### config.mk
export PLATFORM = asap7
export DESIGN_NAME = mac_lane_array
export DESIGN_NICKNAME = d
export VERILOG_FILES = /design/src/rtl/mac_pkg.sv /design/src/rtl/mac_lane.sv /design/src/rtl/mac_lane_array.sv
export SDC_FILE = /design/constraint.sdc
export NUM_CORES = 1
export LEC_CHECK = 0
export ABC_AREA = 1
export BUFFER_PORTS_ARGS = -buffer_cell BUFx2_ASAP7_75t_R
export CORE_ASPECT_RATIO = 1.1
export CORE_MARGIN = 1
export CORE_UTILIZATION = 40
export CORNER = BC
export DETAILED_ROUTE_END_ITERATION = 6
export RECOVER_POWER = 25
export SYNTH_ARGS = -nofsm -noshare
export SYNTH_HDL_FRONTEND = slang
export SYNTH_HIERARCHICAL = 1
export SYNTH_MINIMUM_KEEP_SIZE = 0
export SYNTH_SLANG_ARGS = --single-unit
### constraint.sdc
# times in ps, capacitances in fF
create_clock -name clk -period 490 [get_ports clk]
set_input_delay 49 -clock clk [delete_from_list [all_inputs] [get_ports clk]]
set_output_delay 49 -clock clk [all_outputs]
set_load 5 [all_outputs]
### src/rtl/mac_pkg.sv
// ============================================================================
// Package     : mac_pkg
// Description : Shared types and constants for the multi-lane MAC array:
//               the per-beat mode encoding, default parameter values and
//               the saturation bound helpers.
// Revision    : 1.0 - initial release
// ============================================================================
`default_nettype none

package mac_pkg;

   typedef enum logic [1:0] {
      MAC_EXT = 2'd0,   // r = a*b + c, acc unchanged
      ACC     = 2'd1,   // r = acc + a*b, acc <= r
      LOAD    = 2'd2,   // r = c, acc <= c
      START   = 2'd3    // r = a*b, acc <= r
   } mac_mode_e;

   localparam int DEF_BW     = 8;
   localparam int DEF_LANES  = 4;
   localparam int DEF_ACC_W  = 2*DEF_BW + 4;
   localparam int DEF_SIGNED = 0;
   localparam int DEF_SAT    = 1;

   // Bounds are returned in 64 bits; callers keep the low acc_w bits.
   // The signed minimum is sign-extended, so its low acc_w bits are 100..0.
   function automatic logic [63:0] sat_max(input int acc_w, input bit is_signed);
      if (is_signed) return (64'd1 << (acc_w-1)) - 64'd1;
      else           return (64'd1 << acc_w) - 64'd1;
   endfunction

   function automatic logic [63:0] sat_min(input int acc_w, input bit is_signed);
      if (is_signed) return ~64'd0 << (acc_w-1);
      else           return 64'd0;
   endfunction

endpackage

`default_nettype wire

### src/rtl/mac_lane.sv
// ============================================================================
// Module      : mac_lane
// Description : One lane of the MAC array. S1 registers the product and c;
//               S2 adds, saturates, updates the lane accumulator and
//               registers the result.
// Ports       : clk, rst_n      - clock, asynchronous active-low reset
//               i_s1_en         - capture a, b, c into S1 (beat accepted)
//               i_s2_en         - S1 holds a valid beat and the pipe advances
//               i_s2_mode       - mode of the beat currently held in S1
//               i_a, i_b        - operands
//               i_c             - addend / load value
//               o_c, o_sat      - registered result and overflow flag
// Revision    : 1.0 - initial release
// ============================================================================
`default_nettype none

module mac_lane
   import mac_pkg::*;
#(
   parameter int BW     = DEF_BW,
   parameter int ACC_W  = 2*BW + 4,
   parameter int SIGNED = DEF_SIGNED,
   parameter int SAT    = DEF_SAT
) (
   input  logic             clk,
   input  logic             rst_n,
   input  logic             i_s1_en,
   input  logic             i_s2_en,
   input  mac_mode_e        i_s2_mode,
   input  logic [BW-1:0]    i_a,
   input  logic [BW-1:0]    i_b,
   input  logic [ACC_W-1:0] i_c,
   output logic [ACC_W-1:0] o_c,
   output logic             o_sat
);

   localparam logic [63:0]      c_MAX64   = sat_max(ACC_W, SIGNED != 0);
   localparam logic [63:0]      c_MIN64   = sat_min(ACC_W, SIGNED != 0);
   localparam logic [ACC_W-1:0] c_SAT_MAX = c_MAX64[ACC_W-1:0];
   localparam logic [ACC_W-1:0] c_SAT_MIN = c_MIN64[ACC_W-1:0];

   logic [2*BW-1:0]  w_prod;
   logic [2*BW-1:0]  r_prod;
   logic [ACC_W-1:0] r_c;
   logic [ACC_W-1:0] r_acc;
   logic [ACC_W-1:0] r_out_c;
   logic             r_out_sat;
   logic [ACC_W-1:0] w_prod_ext;
   logic [ACC_W-1:0] w_x;
   logic [ACC_W:0]   w_sum;
   logic             w_ovf_u;
   logic             w_ovf_s;
   logic             w_ovf;
   logic [ACC_W-1:0] w_r;

   generate
      if (SIGNED != 0) begin : g_signed
         assign w_prod     = $signed(i_a) * $signed(i_b);
         assign w_prod_ext = {{(ACC_W-2*BW){r_prod[2*BW-1]}}, r_prod};
      end else begin : g_unsigned
         assign w_prod     = i_a * i_b;
         assign w_prod_ext = {{(ACC_W-2*BW){1'b0}}, r_prod};
      end
   endgenerate

   // S1: operands only move when a beat is actually accepted.
   always_ff @(posedge clk or negedge rst_n) begin
      if (!rst_n) begin
         r_prod <= '0;
         r_c    <= '0;
      end else if (i_s1_en) begin
         r_prod <= w_prod;
         r_c    <= i_c;
      end
   end

   // S2 add: one extra bit so the unsigned carry-out is visible directly.
   assign w_x     = (i_s2_mode == MAC_EXT) ? r_c : r_acc;
   assign w_sum   = {1'b0, w_x} + {1'b0, w_prod_ext};
   assign w_ovf_u = w_sum[ACC_W];
   assign w_ovf_s = (w_x[ACC_W-1] == w_prod_ext[ACC_W-1]) &&
                    (w_sum[ACC_W-1] != w_x[ACC_W-1]);

   always_comb begin
      w_ovf = 1'b0;
      w_r   = w_sum[ACC_W-1:0];
      case (i_s2_mode)
         LOAD:    w_r = r_c;
         START:   w_r = w_prod_ext;
         default: begin
            w_ovf = (SIGNED != 0) ? w_ovf_s : w_ovf_u;
            // Unsigned adds can only overflow upward; signed overflow
            // direction follows the (shared) sign of the operands.
            if (w_ovf && (SAT != 0))
               w_r = ((SIGNED != 0) && w_x[ACC_W-1]) ? c_SAT_MIN : c_SAT_MAX;
         end
      endcase
   end

   always_ff @(posedge clk or negedge rst_n) begin
      if (!rst_n) begin
         r_acc     <= '0;
         r_out_c   <= '0;
         r_out_sat <= 1'b0;
      end else if (i_s2_en) begin
         r_out_c   <= w_r;
         r_out_sat <= w_ovf;
         if (i_s2_mode != MAC_EXT)
            r_acc <= w_r;
      end
   end

   assign o_c   = r_out_c;
   assign o_sat = r_out_sat;

endmodule

`default_nettype wire

### src/rtl/mac_lane_array.sv
// ============================================================================
// Module      : mac_lane_array
// Description : LANES-wide pipelined multiply-accumulate with valid/ready
//               handshakes on both sides. Two stages; the whole pipe
//               freezes while a result is held by downstream.
// Ports       : clk, rst_n          - clock, asynchronous active-low reset
//               in_valid/in_ready   - input beat handshake
//               in_mode             - mac_mode_e for every lane of the beat
//               in_a, in_b          - LANES x BW packed operands
//               in_c                - LANES x ACC_W packed addends
//               out_valid/out_ready - result beat handshake
//               out_c               - LANES x ACC_W packed results
//               out_sat             - per-lane overflow flag
// Revision    : 1.0 - initial release
// ============================================================================
`default_nettype none

module mac_lane_array
   import mac_pkg::*;
#(
   parameter int BW     = DEF_BW,
   parameter int LANES  = DEF_LANES,
   parameter int ACC_W  = 2*BW + 4,
   parameter int SIGNED = DEF_SIGNED,
   parameter int SAT    = DEF_SAT
) (
   input  logic                   clk,
   input  logic                   rst_n,
   input  logic                   in_valid,
   output logic                   in_ready,
   input  logic [1:0]             in_mode,
   input  logic [LANES*BW-1:0]    in_a,
   input  logic [LANES*BW-1:0]    in_b,
   input  logic [LANES*ACC_W-1:0] in_c,
   output logic                   out_valid,
   input  logic                   out_ready,
   output logic [LANES*ACC_W-1:0] out_c,
   output logic [LANES-1:0]       out_sat
);

   logic      r_s1_vld;
   logic      r_s2_vld;
   mac_mode_e r_s1_mode;
   logic      w_stall;
   logic      w_adv;
   logic      w_accept;
   logic      w_s2_en;

   // Bubbles are not collapsed: only a valid, unconsumed result stalls.
   assign w_stall  = r_s2_vld & ~out_ready;
   assign w_adv    = ~w_stall;
   assign in_ready = w_adv;
   assign w_accept = in_valid & w_adv;
   assign w_s2_en  = r_s1_vld & w_adv;

   always_ff @(posedge clk or negedge rst_n) begin
      if (!rst_n) begin
         r_s1_vld  <= 1'b0;
         r_s2_vld  <= 1'b0;
         r_s1_mode <= MAC_EXT;
      end else if (w_adv) begin
         r_s1_vld <= in_valid;
         r_s2_vld <= r_s1_vld;
         if (in_valid)
            r_s1_mode <= mac_mode_e'(in_mode);
      end
   end

   assign out_valid = r_s2_vld;

   generate
      for (genvar i = 0; i < LANES; i++) begin : g_lane
         mac_lane #(
            .BW     (BW),
            .ACC_W  (ACC_W),
            .SIGNED (SIGNED),
            .SAT    (SAT)
         ) u_lane (
            .clk       (clk),
            .rst_n     (rst_n),
            .i_s1_en   (w_accept),
            .i_s2_en   (w_s2_en),
            .i_s2_mode (r_s1_mode),
            .i_a       (in_a[i*BW +: BW]),
            .i_b       (in_b[i*BW +: BW]),
            .i_c       (in_c[i*ACC_W +: ACC_W]),
            .o_c       (out_c[i*ACC_W +: ACC_W]),
            .o_sat     (out_sat[i])
         );
      end
   endgenerate

endmodule

`default_nettype wire

# == Word-level counts from Yosys, hierarchy flattened ==
# Index checks and enable logic that the tools add are counted.
# op_classes
n_addsub,4
mul,4
n_eq_ne,2
muxes,16
bitwise,5
reduce_logical,5
# op_table
operator,n
$mux W20,8
$pmux W20 S2,4
$add A20 B16 Y21,4
$mul A8 B8 Y16,4
$eq A2 B2 Y1 const B,2
$mux W1,4
$reduce_and A2 Y1,2
$and A1 B1 Y1,3
$logic_not A2 Y1,1
$not A1 Y1,2
$reduce_bool A2 Y1,1
$reduce_or A2 Y1,1
# totals
ff_bits,312
in_bits,150
out_inout_bits,86
wordCells,59

# == Logic depth before layout (Yosys ltp) ==
# Gate-level depths: netlist of run 1.
# depth
word_depth,5
ltp_mapped,22
ltp_nobuf,21

# == Modules after synthesis ==
# Netlist of run 1, hierarchy kept.
# modules_own_cells
mod,instances,cells_per_inst,area_each_um2,seq_area_each_um2
mac_lane at g_lane[0].u_lane,1,912,111.508,29.189
mac_lane at g_lane[1].u_lane,1,909,111.435,29.189
mac_lane at g_lane[2].u_lane,1,907,111.362,29.189
mac_lane at g_lane[3].u_lane,1,905,111.172,29.189
mac_lane_array,1,23,3.003,1.516

# == Least setup slack after synthesis of run 1 ==
# OpenSTA, ideal clock, no wires.
# synth_timing
path_type,in2reg
startpoint,input in_a[25]
endpoint,register g_lane[3].u_lane.r_prod[14]
setup_ps,14.8
arrival_time_ps,444.7
t_required_ps,475.2
setup_slack_ps,30.6
path_stages,19
path_buffers,1
path_cell_list,BUFx2 -> AND2x2 -> XOR2x2 -> AO32x1 -> FAx1 -> INVx1 -> FAx1 -> INVx1 -> FAx1 -> XOR2x2 -> AND2x2 -> OA21x2 -> NAND2x1 -> AO22x1 -> OAI21x1 -> NAND2x1 -> AOI21x1 -> XOR2x2 -> AO21x1
# synth_between
elab_chain_len,1
# synth_rtl
item,line_no,rtl
start: declaration,mac_lane_array.sv:32,"input logic [LANES*BW-1:0] in_a,"
$mul A8 B8 Y16,mac_lane.sv:61,assign w_prod = i_a * i_b;
end signal: assignment,mac_lane.sv:72,r_prod <= w_prod;
end: declaration,mac_lane.sv:43,logic [2*BW-1:0] r_prod;
# Every way passes these cells.
# A chain may end at the register's enable or synchronous reset.

# == Worst setup path in the final report of run 1 ==
# layout_timing
startpoint,register r_s1_mode[0]
endpoint,register g_lane[1].u_lane.r_acc[9]
# layout_between
elab_chain_len,5
elab_cells_between_ends,9
cone_classes,1 x add/sub; 2 x eq/ne; 3 x mux; 3 x reduce/logical
# layout_rtl
item,line_no,rtl
start: declaration,mac_lane_array.sv:43,mac_mode_e r_s1_mode;
start signal: assignment,mac_lane_array.sv:65,r_s1_mode <= mac_mode_e'(in_mode);
$logic_not A2 Y1,mac_lane.sv:78,assign w_x = (i_s2_mode == MAC_EXT) ? r_c : r_acc;
$mux W20,mac_lane.sv:78,
$add A20 B16 Y21,mac_lane.sv:79,"assign w_sum = {1'b0, w_x} + {1'b0, w_prod_ext};"
$mux W20,mac_lane.sv:94,if (w_ovf && (SAT != 0))
$pmux W20 S2,mac_lane.sv:87,case (i_s2_mode)
end signal: assignment,mac_lane.sv:109,r_acc <= w_r;
end: declaration,mac_lane.sv:45,logic [ACC_W-1:0] r_acc;
# Several ways; a longest one is shown, not always the timed one.

==> results of run 1 <==
[cell families (layout without fill, tap and decap cells)]
group           Yosys count  after routing  share of synthesized area (%)
simple gates           1261           1261                           27.2
compound gates          961            961                           23.4
buf+inv                 781           1106                           9.60
flops                   312            312                           26.4
xor+xnor                189            189                           6.76
fa+ha+maj               147            147                           6.64
other cells               5            312                         0.0488
[worst register-to-register path, stage delays in order, from the launching register on]
cell and delay, ps:
DFFASRHQNx1 45, INVx3 27, NOR2x2 29, BUFx3 33, INVx2 12, AO21x1 20
NOR2x1 12, FAx1 24, AND2x2 23, AOI21x1 13, INVx1 10, AOI21x1 14
AOI21x1 11, OAI21x1 15, AOI21x1 13, OAI21x1 24, NAND3x2 16, NOR2x2 61
NOR2x2 36, OAI21x1 12
[metal layers]
metal | part of all wire [%] | wire length [um]
M7 | 0 | 0
M4 | 8.0 | 760
M3 | 49 | 4680
M5 | 1.9 | 184
M2 | 41 | 3840
M6 | 0 | 0
[cell type report]
class / instances / area [um^2] / share of cell area (%)
Tie cell: 312 / 13.6 / 2.74
Clock buffer: 27 / 7.30 / 1.46
Clock inverter: 8 / 1.46 / 0.292
Timing Repair Buffer: 458 / 34.6 / 6.95
Multi-Input combinational cell: 2558 / 287 / 57.5
Tap cell: 323 / 9.42 / 1.89
Inverter: 613 / 27.0 / 5.42
Sequential cell: 312 / 118 / 23.7
[report_power, final]
| group | switching, W | internal, W |
|---|---|---|
| Sequential | 0.000289 | 0.00142 |
| Clock | 0.000381 | 0.000429 |
| Combinational | 0.00320 | 0.00235 |
[cell usage in the layout (no fill, tap or decap), drive strengths merged, types with 15 or more instances in the layout]
cell type,instances
TIEHI,312
NOR3,48
OAI21,282
AOI21,196
AOI22,15
OA21,90
AO221,21
XNOR2,16
OAI22,20
NOR2,480
AO21,282
BUF,485
DFFASRHQN,312
AND2,301
NAND3,36
INV,618
AND3,33
FA,144
OR2,31
XOR2,173
AO22,28
NAND2,332
[cell usage after synthesis, types with 2 or more instances]
master / n / area, um^2
NAND2x2: 12 / 1.75
AO21x1: 282 / 24.7
OA22x2: 11 / 1.60
NOR3x1: 48 / 7.70
NAND3x2: 4 / 1.17
BUFx2: 136 / 9.91
MAJx2: 3 / 0.394
BUFx4f: 4 / 0.467
NAND2x1: 320 / 28.0
BUFx3: 4 / 0.350
AOI21x1: 196 / 22.9
NOR2x2: 71 / 10.4
AO221x1: 21 / 3.06
OA211x2: 2 / 0.233
OA21x2: 90 / 9.19
FAx1: 144 / 29.4
NAND3x1: 32 / 5.13
BUFx6f: 8 / 1.17
TIEHIx1: 5 / 0.219
OR2x2: 31 / 2.71
INVx1: 604 / 26.4
XOR2x2: 172 / 27.6
NOR2x1: 409 / 35.8
AO32x1: 13 / 1.52
AND3x1: 33 / 2.89
AO22x1: 28 / 3.67
OAI22x1: 20 / 2.92
OAI21x1: 282 / 32.9
AND2x2: 301 / 26.3
INVx2: 8 / 0.467
DFFASRHQNx1: 312 / 118
AOI22x1: 15 / 2.19
XNOR2x2: 16 / 2.57
BUFx12f: 16 / 4.20
[final timing paths]
path,start,end,slack [ps],depth (start not counted)
worst max-delay path,r_s1_mode[0]$_DFFE_PN0P_,g_lane[1].u_lane/r_acc[9]$_DFFE_PN0P_,23,19
worst min-delay path,in_c[29],g_lane[1].u_lane/r_c[9]$_DFFE_PN0P_,6,3
worst max register to register,r_s1_mode[0]$_DFFE_PN0P_,g_lane[1].u_lane/r_acc[9]$_DFFE_PN0P_,23,19
worst min register to register,r_s1_vld$_DFFE_PN0N_,out_valid$_DFFE_PN0N_,37,1
max in group asynchronous,rst_n,g_lane[1].u_lane/o_c[13]$_DFFE_PN0P_,227,4
min in group asynchronous,rst_n,g_lane[3].u_lane/o_c[4]$_DFFE_PN0P_,44,3
[stage by stage]
| step | hold slack [ps] | setup slack (ps) | cells | power [W] | instance area (um^2) |
|---|---|---|---|---|---|
| 6_report | 5.95 | 23.2 | 4611 | 0.00806 | 499 |
| 5_1_grt | 2.02 | 7.12 | 4611 | 0.00841 | 499 |
| 4_1_cts | 0.956 | 29.2 | 4611 | 0.00812 | 499 |
| 3_5_place_dp | 38.2 | 7.04 | 4411 | 0.00727 | 478 |
| 3_3_place_gp | 38.0 | 11.3 | 4411 | 0.00725 | 478 |
| 2_1_floorplan | 32.1 | 30.6 | 3963 | 0.00665 | 462 |
[state kept, by name, indices dropped and copies added, names as in the netlist]
register	cells
g_lane.u_lane/r_c	80
r_s1_mode	2
g_lane.u_lane/r_acc	80
g_lane.u_lane/o_c	80
r_s1_vld	1
g_lane.u_lane/o_sat	4
out_valid	1
g_lane.u_lane/r_prod	64
[timing repair]
action | in CTS | in global routing
gates resized for setup | 0 | 0
setup buffers | 0 | 0
hold buffers | 165 | 0
hold endpoints to repair | 145 | 0
==> metrics.txt, run 1 <==
vias in the first global route 29,023; M4 Usage GRT 1.88%; Slowest-stage cell, CP NOR2x2; Hold Fails Final Rpt 0; Critical Path Fanout Max 20; post-route clock period utilization 95.3%; Die Ht 37.1 um; Final Critical Period 467 ps; synth-to-layout area growth 11.2%; RSZ-0062 raised after global routing false; Detailed Route WL 9.47 mm; Mapped Cells 3,656; YS warnings 36; layout net count 4,569; Buffers on Ports 235; largest net degree at the start of global routing 81; All-Layer GR Usage 9.07%; global-route wire length before repair 15.1 mm; largest stage delay on the critical path 60 ps; H-tree depth 1; clock sink count 312; synthesized flop and latch total 312; DRC viols 0; grt M2 use 22.2%; Mapped Avg Cell Area 0.123 um^2; Worst Path Buf+Inv 4; crit-path most repeated cell AOI21x1; leakage 281 nW; Num CTS Buffers 20; GP Congestion 0.572; outcome completed; DIE AREA 1260 um^2; share of post-route cells with drive strength above 1 28.4%; synth unique cells 37; core area 1110 um^2; DP Wirelength 7.55 mm; Data arrival, critical path 520 ps; crit path cell chain INVx3 -> NOR2x2 -> BUFx3 -> INVx2 -> AO21x1 -> NOR2x1 -> FAx1 -> AND2x2 -> AOI21x1 -> INVx1 -> AOI21x1 -> AOI21x1 -> OAI21x1 -> AOI21x1 -> OAI21x1 -> NAND3x2 -> NOR2x2 -> NOR2x2 -> OAI21x1; Worst Skew 8.48 ps; final setup fails 0; CP top delay family simple AND/OR/NAND/NOR gates; sequential element share of the synthesized area 26.4%; VDD IR-drop max 6.54 mV; TritonRoute pass-1 iters 4; fin util 44.9%; chip width 33.9 um; HP Class in2reg; GR peak layer M2; Max Cap Viol 0; Starting Density 40.4%; Peak Freq 2140 MHz; Site Rows 129; global route overflow 0; ANT cells 0; M3 Use GR 18.7%; post-route antenna net violation count 0; final count of pins violating max slew 0; via count 31,047; CP endpoint kind flip-flop; worst-margin pin slew 295 ps; fillers 6,032; Total Negative Setup Slacks 0 ps; pwr dens 16,200 nW/um^2; WP data required 543 ps; Clk Latency, worst-skew pair 72 ps; Avg WL per Cell 2.05 um; Startpoint Class flip-flop; CTS tree built; Detailed Route Iter0 Violations 483; Clock Tree Root BUFx8; clock buffer depth 3; I/O pin count 236; Setup Crit Path Kind reg2reg; Syn Std Cell Area 448 um^2; Relative slew margins 7.97%; Post-synth ARST share 100%; CTS clk-pin slew, worst paths 13 ps; dominant synthesized flop cell DFFASRHQNx1; via/cell ratio 6.73
Note: power is estimated with default switching activity, not from simulation.
==> run 2, diff against run 1 <==
--- a/config.mk
+++ b/config.mk
@@ -9,9 +9,10 @@
 export BUFFER_PORTS_ARGS = -buffer_cell BUFx2_ASAP7_75t_R
 export CORE_ASPECT_RATIO = 1.1
 export CORE_MARGIN = 1
-export CORE_UTILIZATION = 40
+export CORE_UTILIZATION = 55
 export CORNER = BC
 export DETAILED_ROUTE_END_ITERATION = 6
+export PLACE_DENSITY = 0.75
 export RECOVER_POWER = 25
 export SYNTH_ARGS = -nofsm -noshare
 export SYNTH_HDL_FRONTEND = slang
==> run 2 against run 1 <==
Effect of this change:
- sequential cell count stayed put
- fmax is 4.2% higher
- sequential power hardly changed
- critical path type unchanged
==> metrics.txt, run 2 (same netlist as run 1, synthesis figures left out) <==
Setup Crit Path Kind reg2reg; Total Negative Setup Slacks 0 ps; fin util 61.4%; fillers 4,499; Area after DPL 476 um^2; Relative slew margins 24.2%; core area 807 um^2; All-Layer GR Usage 11.2%; Buffers on Ports 235; Comb pwr share 69.1%; P_int 0.00414 W; final setup fails 0; Detailed Route Iter0 Violations 613; Clock Tree Root BUFx8; TritonRoute pass-1 iters 4; wire length on M2 3.16 mm; Worst Skew 8.54 ps; synth-to-layout area growth 10.5%; DRC viols 0; Hold Path Depth 3; RSZ-0062 raised after global routing false; chip width 29.2 um; Sw Ratio 48.1%; largest net degree at the start of global routing 78; Starting Density 55.6%; DP Wirelength 6.92 mm; Hold Fails Final Rpt 0; R2R setup slack 42 ps; via count 30,920; outcome completed; P_sw 0.00384 W; via/cell ratio 6.79; global-route wire length before repair 14.2 mm; CTS clk-pin slew, worst paths 14 ps; DR WL M4 668 um; layout net count 4,558; leakage 280 nW; Final Cell Area 495 um^2; pwr dens 16,100 nW/um^2; ANT cells 0; worst-margin pin slew 242 ps; HP Class in2reg; clock buffer depth 3; WP data required 543 ps; worst hold endpoint r_s1_vld$_DFFE_PN0N_; Data arrival, critical path 501 ps; CP endpoint kind flip-flop; DIE AREA 934 um^2; CTS tree built; vias in the first global route 29,069; worst r2r src r_s1_mode[1]$_DFFE_PN0P_; FF-to-FF path depth 15; Peak Freq 2230 MHz; Clk pwr share 9.5%; reg2reg end g_lane[2].u_lane/r_acc[12]$_DFFE_PN0P_; H-tree depth 1; post-route antenna net violation count 0; most frequent cells in the layout INVx1, NOR2x1, BUFx2; clock sink count 312; M3 WL post-DR 4.63 mm; Critical Path Fanout Max 44; uppermost layer routed M5; Avg WL per Cell 1.90 um; Hold Startpoint out_ready; post-route clock period utilization 91.4%; I/O pin count 236; Final Critical Period 448 ps; Clk Latency, worst-skew pair 71 ps; sequential share of power 21.4%; VDD IR-drop max 12.1 mV; global route overflow 0; Startpoint Class flip-flop; share of post-route cells with drive strength above 1 28.2%; Detailed Route WL 8.67 mm; Die Ht 31.9 um; final count of pins violating max slew 0; Max Cap Viol 0; GP Congestion 0.592; commonest non-fill, non-tap cell in the layout INVx1; Num CTS Buffers 19; Site Rows 110
-- run 2: changes by cell type in the layout (fill, tap and decap cells not counted) --
cell and change:
INVx4 +1, BUFx2 -5, INVx3 +1, CKINVDCx12 +1
BUFx8 -4, BUFx6f -1, CKINVDCx6p67 -3, BUFx16f -2
INVx8 +1, INVx5 +3, BUFx12 +1, BUFx3 -4
-- run 2: critical path: stages, from the launching register on --
cell and delay, ps:
DFFASRHQNx1 45, INVx3 30, BUFx3 57, NOR3x1 40
OAI21x1 25, NAND2x1 13, NOR2x1 14, NAND2x1 11
OAI21x1 15, AOI21x1 13, OAI21x1 24, NAND3x2 18
NOR2x2 31, BUFx6f 26, NOR2x2 13, OAI21x1 11
-- run 2: what timing repair did --
action                                 in CTS  in global routing
setup buffers                               0                  0
gates resized for setup                     0                  0
hold buffers                              159                  1
endpoints found under the hold margin     159                  1
-- run 2: through the flow --
step | setup slack [ps] | cells | hold WS, ps | power, W
after floorplan | 30.6 | 3963 | 32.1 | 0.00665
after global placement | 12.7 | 4359 | 37.7 | 0.00718
after detailed placement | 9.49 | 4359 | 38.0 | 0.00722
after CTS | 44.6 | 4552 | 0.218 | 0.00800
after global routing | 24.9 | 4553 | 0.273 | 0.00829
final | 42.0 | 4553 | 3.82 | 0.00798
-- run 2: power groups by stage --
stage / clock, W / combinational, W / sequential [W]
floorplan: 0 / 0.00497 / 0.00168
global placement: 0 / 0.00545 / 0.00172
detailed placement: 0 / 0.00550 / 0.00173
CTS: 0.000763 / 0.00553 / 0.00171
global route: 0.000791 / 0.00577 / 0.00173
finish: 0.000754 / 0.00552 / 0.00171
-- run 2: cell type report --
cell class	instances	area (um^2)	share of cell area, %
clock buffers	22	6.20	1.25
clock inverters	12	1.40	0.283
inverters	613	27.0	5.46
multi-input cells	2558	287	57.9
flip-flops and latches	312	118	23.9
well taps	276	8.05	1.62
tie cells	312	13.6	2.75
repair buffers	448	33.8	6.82
-- run 2: worst max path at each step --
| stage | from | to | slack [ps] | cells past startpoint |
|---|---|---|---|---|
| 5_1_grt | r_s1_mode[1]$_DFFE_PN0P_ | g_lane[0].u_lane/o_c[14]$_DFFE_PN0P_ | 25 | 19 |
| 6_report | r_s1_mode[1]$_DFFE_PN0P_ | g_lane[2].u_lane/r_acc[12]$_DFFE_PN0P_ | 42 | 15 |
| 2_1_floorplan | in_a[25] | g_lane[3].u_lane/r_prod[14]$_DFFE_PN0P_ | 31 | 19 |
| 4_1_cts | r_s1_mode[1]$_DFFE_PN0P_ | g_lane[0].u_lane/r_acc[6]$_DFFE_PN0P_ | 45 | 19 |
| 3_5_place_dp | in_a[17] | g_lane[2].u_lane/r_prod[14]$_DFFE_PN0P_ | 9 | 19 |
| 3_3_place_gp | in_a[17] | g_lane[2].u_lane/r_prod[14]$_DFFE_PN0P_ | 13 | 19 |
-- run 2: metal layers --
metal / track usage (%) / up-vias
M4: 1.54 / 162
M5: 1.84 / 0
M1: - / 12033
M2: 25.9 / 17350
M6: 0 / 0
M7: 0 / -
M3: 24.8 / 1375
==> run 3, diff against run 2 <==
--- a/config.mk
+++ b/config.mk
@@ -12,7 +12,7 @@
 export CORE_UTILIZATION = 55
 export CORNER = BC
 export DETAILED_ROUTE_END_ITERATION = 6
-export PLACE_DENSITY = 0.75
+export PLACE_DENSITY = 0.78
 export RECOVER_POWER = 25
 export SYNTH_ARGS = -nofsm -noshare
 export SYNTH_HDL_FRONTEND = slang
==> run 3 against run 2 <==
Effect of this change:
- the flow now finishes with violations (capacitance limit, slew limit)
- non-clock buffer count decreased by 27
- largest power group unchanged
- setup slack improved by 1.6 ps
- clock skew decreased by 1.6 ps
- via count decreased by 0.30%
- utilization decreased by 0.23 points
- critical path type unchanged
- power decreased by 0.36%
- cell count decreased by 0.64%
- clock power decreased by 3.6%
- first-iteration DRC count decreased by 4.6%
- routed wire length decreased by 0.51%
- register-to-register slack improved by 2 ps
==> metrics.txt, run 3 (same netlist as run 1, synthesis figures left out) <==
Tot Pwr 0.00795 W; vias in the first global route 28,987; HP Class in2reg; Die Ht 31.9 um; pwr dens 16,100 nW/um^2; WP data required 549 ps; global route overflow 0; Detailed Route WL 8.63 mm; Clk Latency, worst-skew pair 70 ps; via count 30,827; post-route antenna net violation count 0; CTS clk-pin slew, worst paths 15 ps; Total Negative Setup Slacks 0 ps; wire length on M2 3.10 mm; placed cells 4,360; GP Congestion 0.598; TritonRoute pass-1 iters 4; leakage 279 nW; fin cells 4,524; CP endpoint kind flip-flop; Detailed Route Iter0 Violations 585; I/O pin count 236; Peak Freq 2240 MHz; reg2reg end g_lane[2].u_lane/r_acc[15]$_DFFE_PN0P_; ANT cells 0; Num CTS Buffers 19; All-Layer GR Usage 11.2%; Critical Path Fanout Max 13; chip width 29.2 um; via/cell ratio 6.81; failing checks capacitance limit, slew limit; Final Critical Period 446 ps; final setup fails 0; RSZ-0062 raised after global routing false; most frequent cells in the layout INVx1, NOR2x1, BUFx2; share of post-route cells with drive strength above 1 27.7%; core area 807 um^2; global-route wire length before repair 14.2 mm; worst r2r src r_s1_mode[0]$_DFFE_PN0P_; Data arrival, critical path 505 ps; Startpoint Class flip-flop; Relative slew margins -28.4%; clock buffer depth 3; DIE AREA 934 um^2; VDD IR-drop max 10.4 mV; layout net count 4,531; postcts setup bufs 0; register area 118 um^2; DRC viols 0; Worst Skew 6.94 ps; Max Cap Viol 1; Hold Startpoint in_c[40]; area of the multi-input gates 287 um^2; Min Hold Slack 4.78 ps; Clock Tree Root BUFx8; post-route clock period utilization 91.1%; Starting Density 55.6%; largest net degree at the start of global routing 113; Buffers on Ports 235; Setup WS pre-CTS 13.1 ps; Avg WL per Cell 1.91 um; M3 WL post-DR 4.58 mm; fillers 4,344; Hold Fails Final Rpt 0; R2R setup slack 44 ps; clock sink count 312; DR WL M4 755 um; worst hold endpoint g_lane[2].u_lane/r_c[0]$_DFFE_PN0P_; Hold Path Depth 3; final count of pins violating max slew 113; synth-to-layout area growth 10.0%; CTS tree built; outcome complete, but fails checks; Site Rows 110; Hold Buf Count CTS 130; final worst-path setup slack 43.5 ps; post-cts resize count 0; DP Wirelength 6.88 mm; H-tree depth 1; Setup Crit Path Kind reg2reg; worst-margin pin slew 411 ps; FF-to-FF path depth 20; commonest non-fill, non-tap cell in the layout INVx1
==> run 3: cell count changes in the layout (fill, tap and decap cells not counted) <==
cell / delta
CKINVDCx5p33: +1
CKINVDCx12: -1
BUFx3: -1
INVx8: -1
BUFx6f: +4
INVx5: +4
BUFx2: -32
INVx4: -3
BUFx12: -1
BUFx12f: +1
==> run 3: where the power goes <==
| part | internal [W] | leakage [nW] | switching, W |
|---|---|---|---|
| Sequential | 0.00142 | 36.2 | 0.000290 |
| Clock | 0.000358 | 6.78 | 0.000369 |
| Combinational | 0.00234 | 236 | 0.00317 |
==> run 3: metal layers <==
metal | vias up | track usage [%] | part of all wire [%]
M4 | 171 | 1.72 | 8.8
M5 | 0 | 1.65 | 2.2
M6 | 0 | 0 | 0
M2 | 17219 | 26.1 | 36
M1 | 11979 | - | -
M7 | - | 0 | 0
M3 | 1458 | 24.6 | 53
==> run 3: area by class of cell <==
type / count / share of cell area, %
clock buffers: 20 / 1.19
clock inverters: 12 / 0.272
inverters: 613 / 5.48
multi-input cells: 2558 / 58.2
flip-flops and latches: 312 / 24.0
well taps: 276 / 1.63
tie cells: 312 / 2.77
repair buffers: 421 / 6.54
==> run 3: worst max-delay path, stage by stage (launching register included) <==
cell         delay (ps)
DFFASRHQNx1          45
INVx3                28
NOR2x2               15
BUFx3                26
INVx2                 9
AO21x1               19
NOR2x1               14
FAx1                 31
AND2x2               23
AOI21x1              10
INVx1                11
AOI21x1              13
AOI21x1              12
OAI21x1              12
AOI21x1              15
OAI21x1              21
NAND3x2              23
NOR2x2               38
BUFx6f               32
OAI21x1              15
OAI21x1              10
==> run 3: how the worst max path moves through the flow <==
stage / start / endpoint / slack (ps)
after floorplan: in_a[25] / g_lane[3].u_lane/r_prod[14]$_DFFE_PN0P_ / 31
after global placement: in_a[9] / g_lane[1].u_lane/r_prod[14]$_DFFE_PN0P_ / 15
after detailed placement: in_a[9] / g_lane[1].u_lane/r_prod[14]$_DFFE_PN0P_ / 13
after CTS: r_s1_mode[0]$_DFFE_PN0P_ / g_lane[2].u_lane/o_c[13]$_DFFE_PN0P_ / 47
after global routing: r_s1_mode[0]$_DFFE_PN0P_ / g_lane[2].u_lane/r_acc[15]$_DFFE_PN0P_ / 29
final: r_s1_mode[0]$_DFFE_PN0P_ / g_lane[2].u_lane/r_acc[15]$_DFFE_PN0P_ / 44
==> run 3: through the flow <==
| stage | utilization [%] | instance area (um^2) |
|---|---|---|
| CTS | 61.2 | 493 |
| floorplan | - | 462 |
| global placement | 59.1 | 477 |
| detailed placement | 59.1 | 477 |
| finish | 61.2 | 494 |
| global route | 61.2 | 494 |
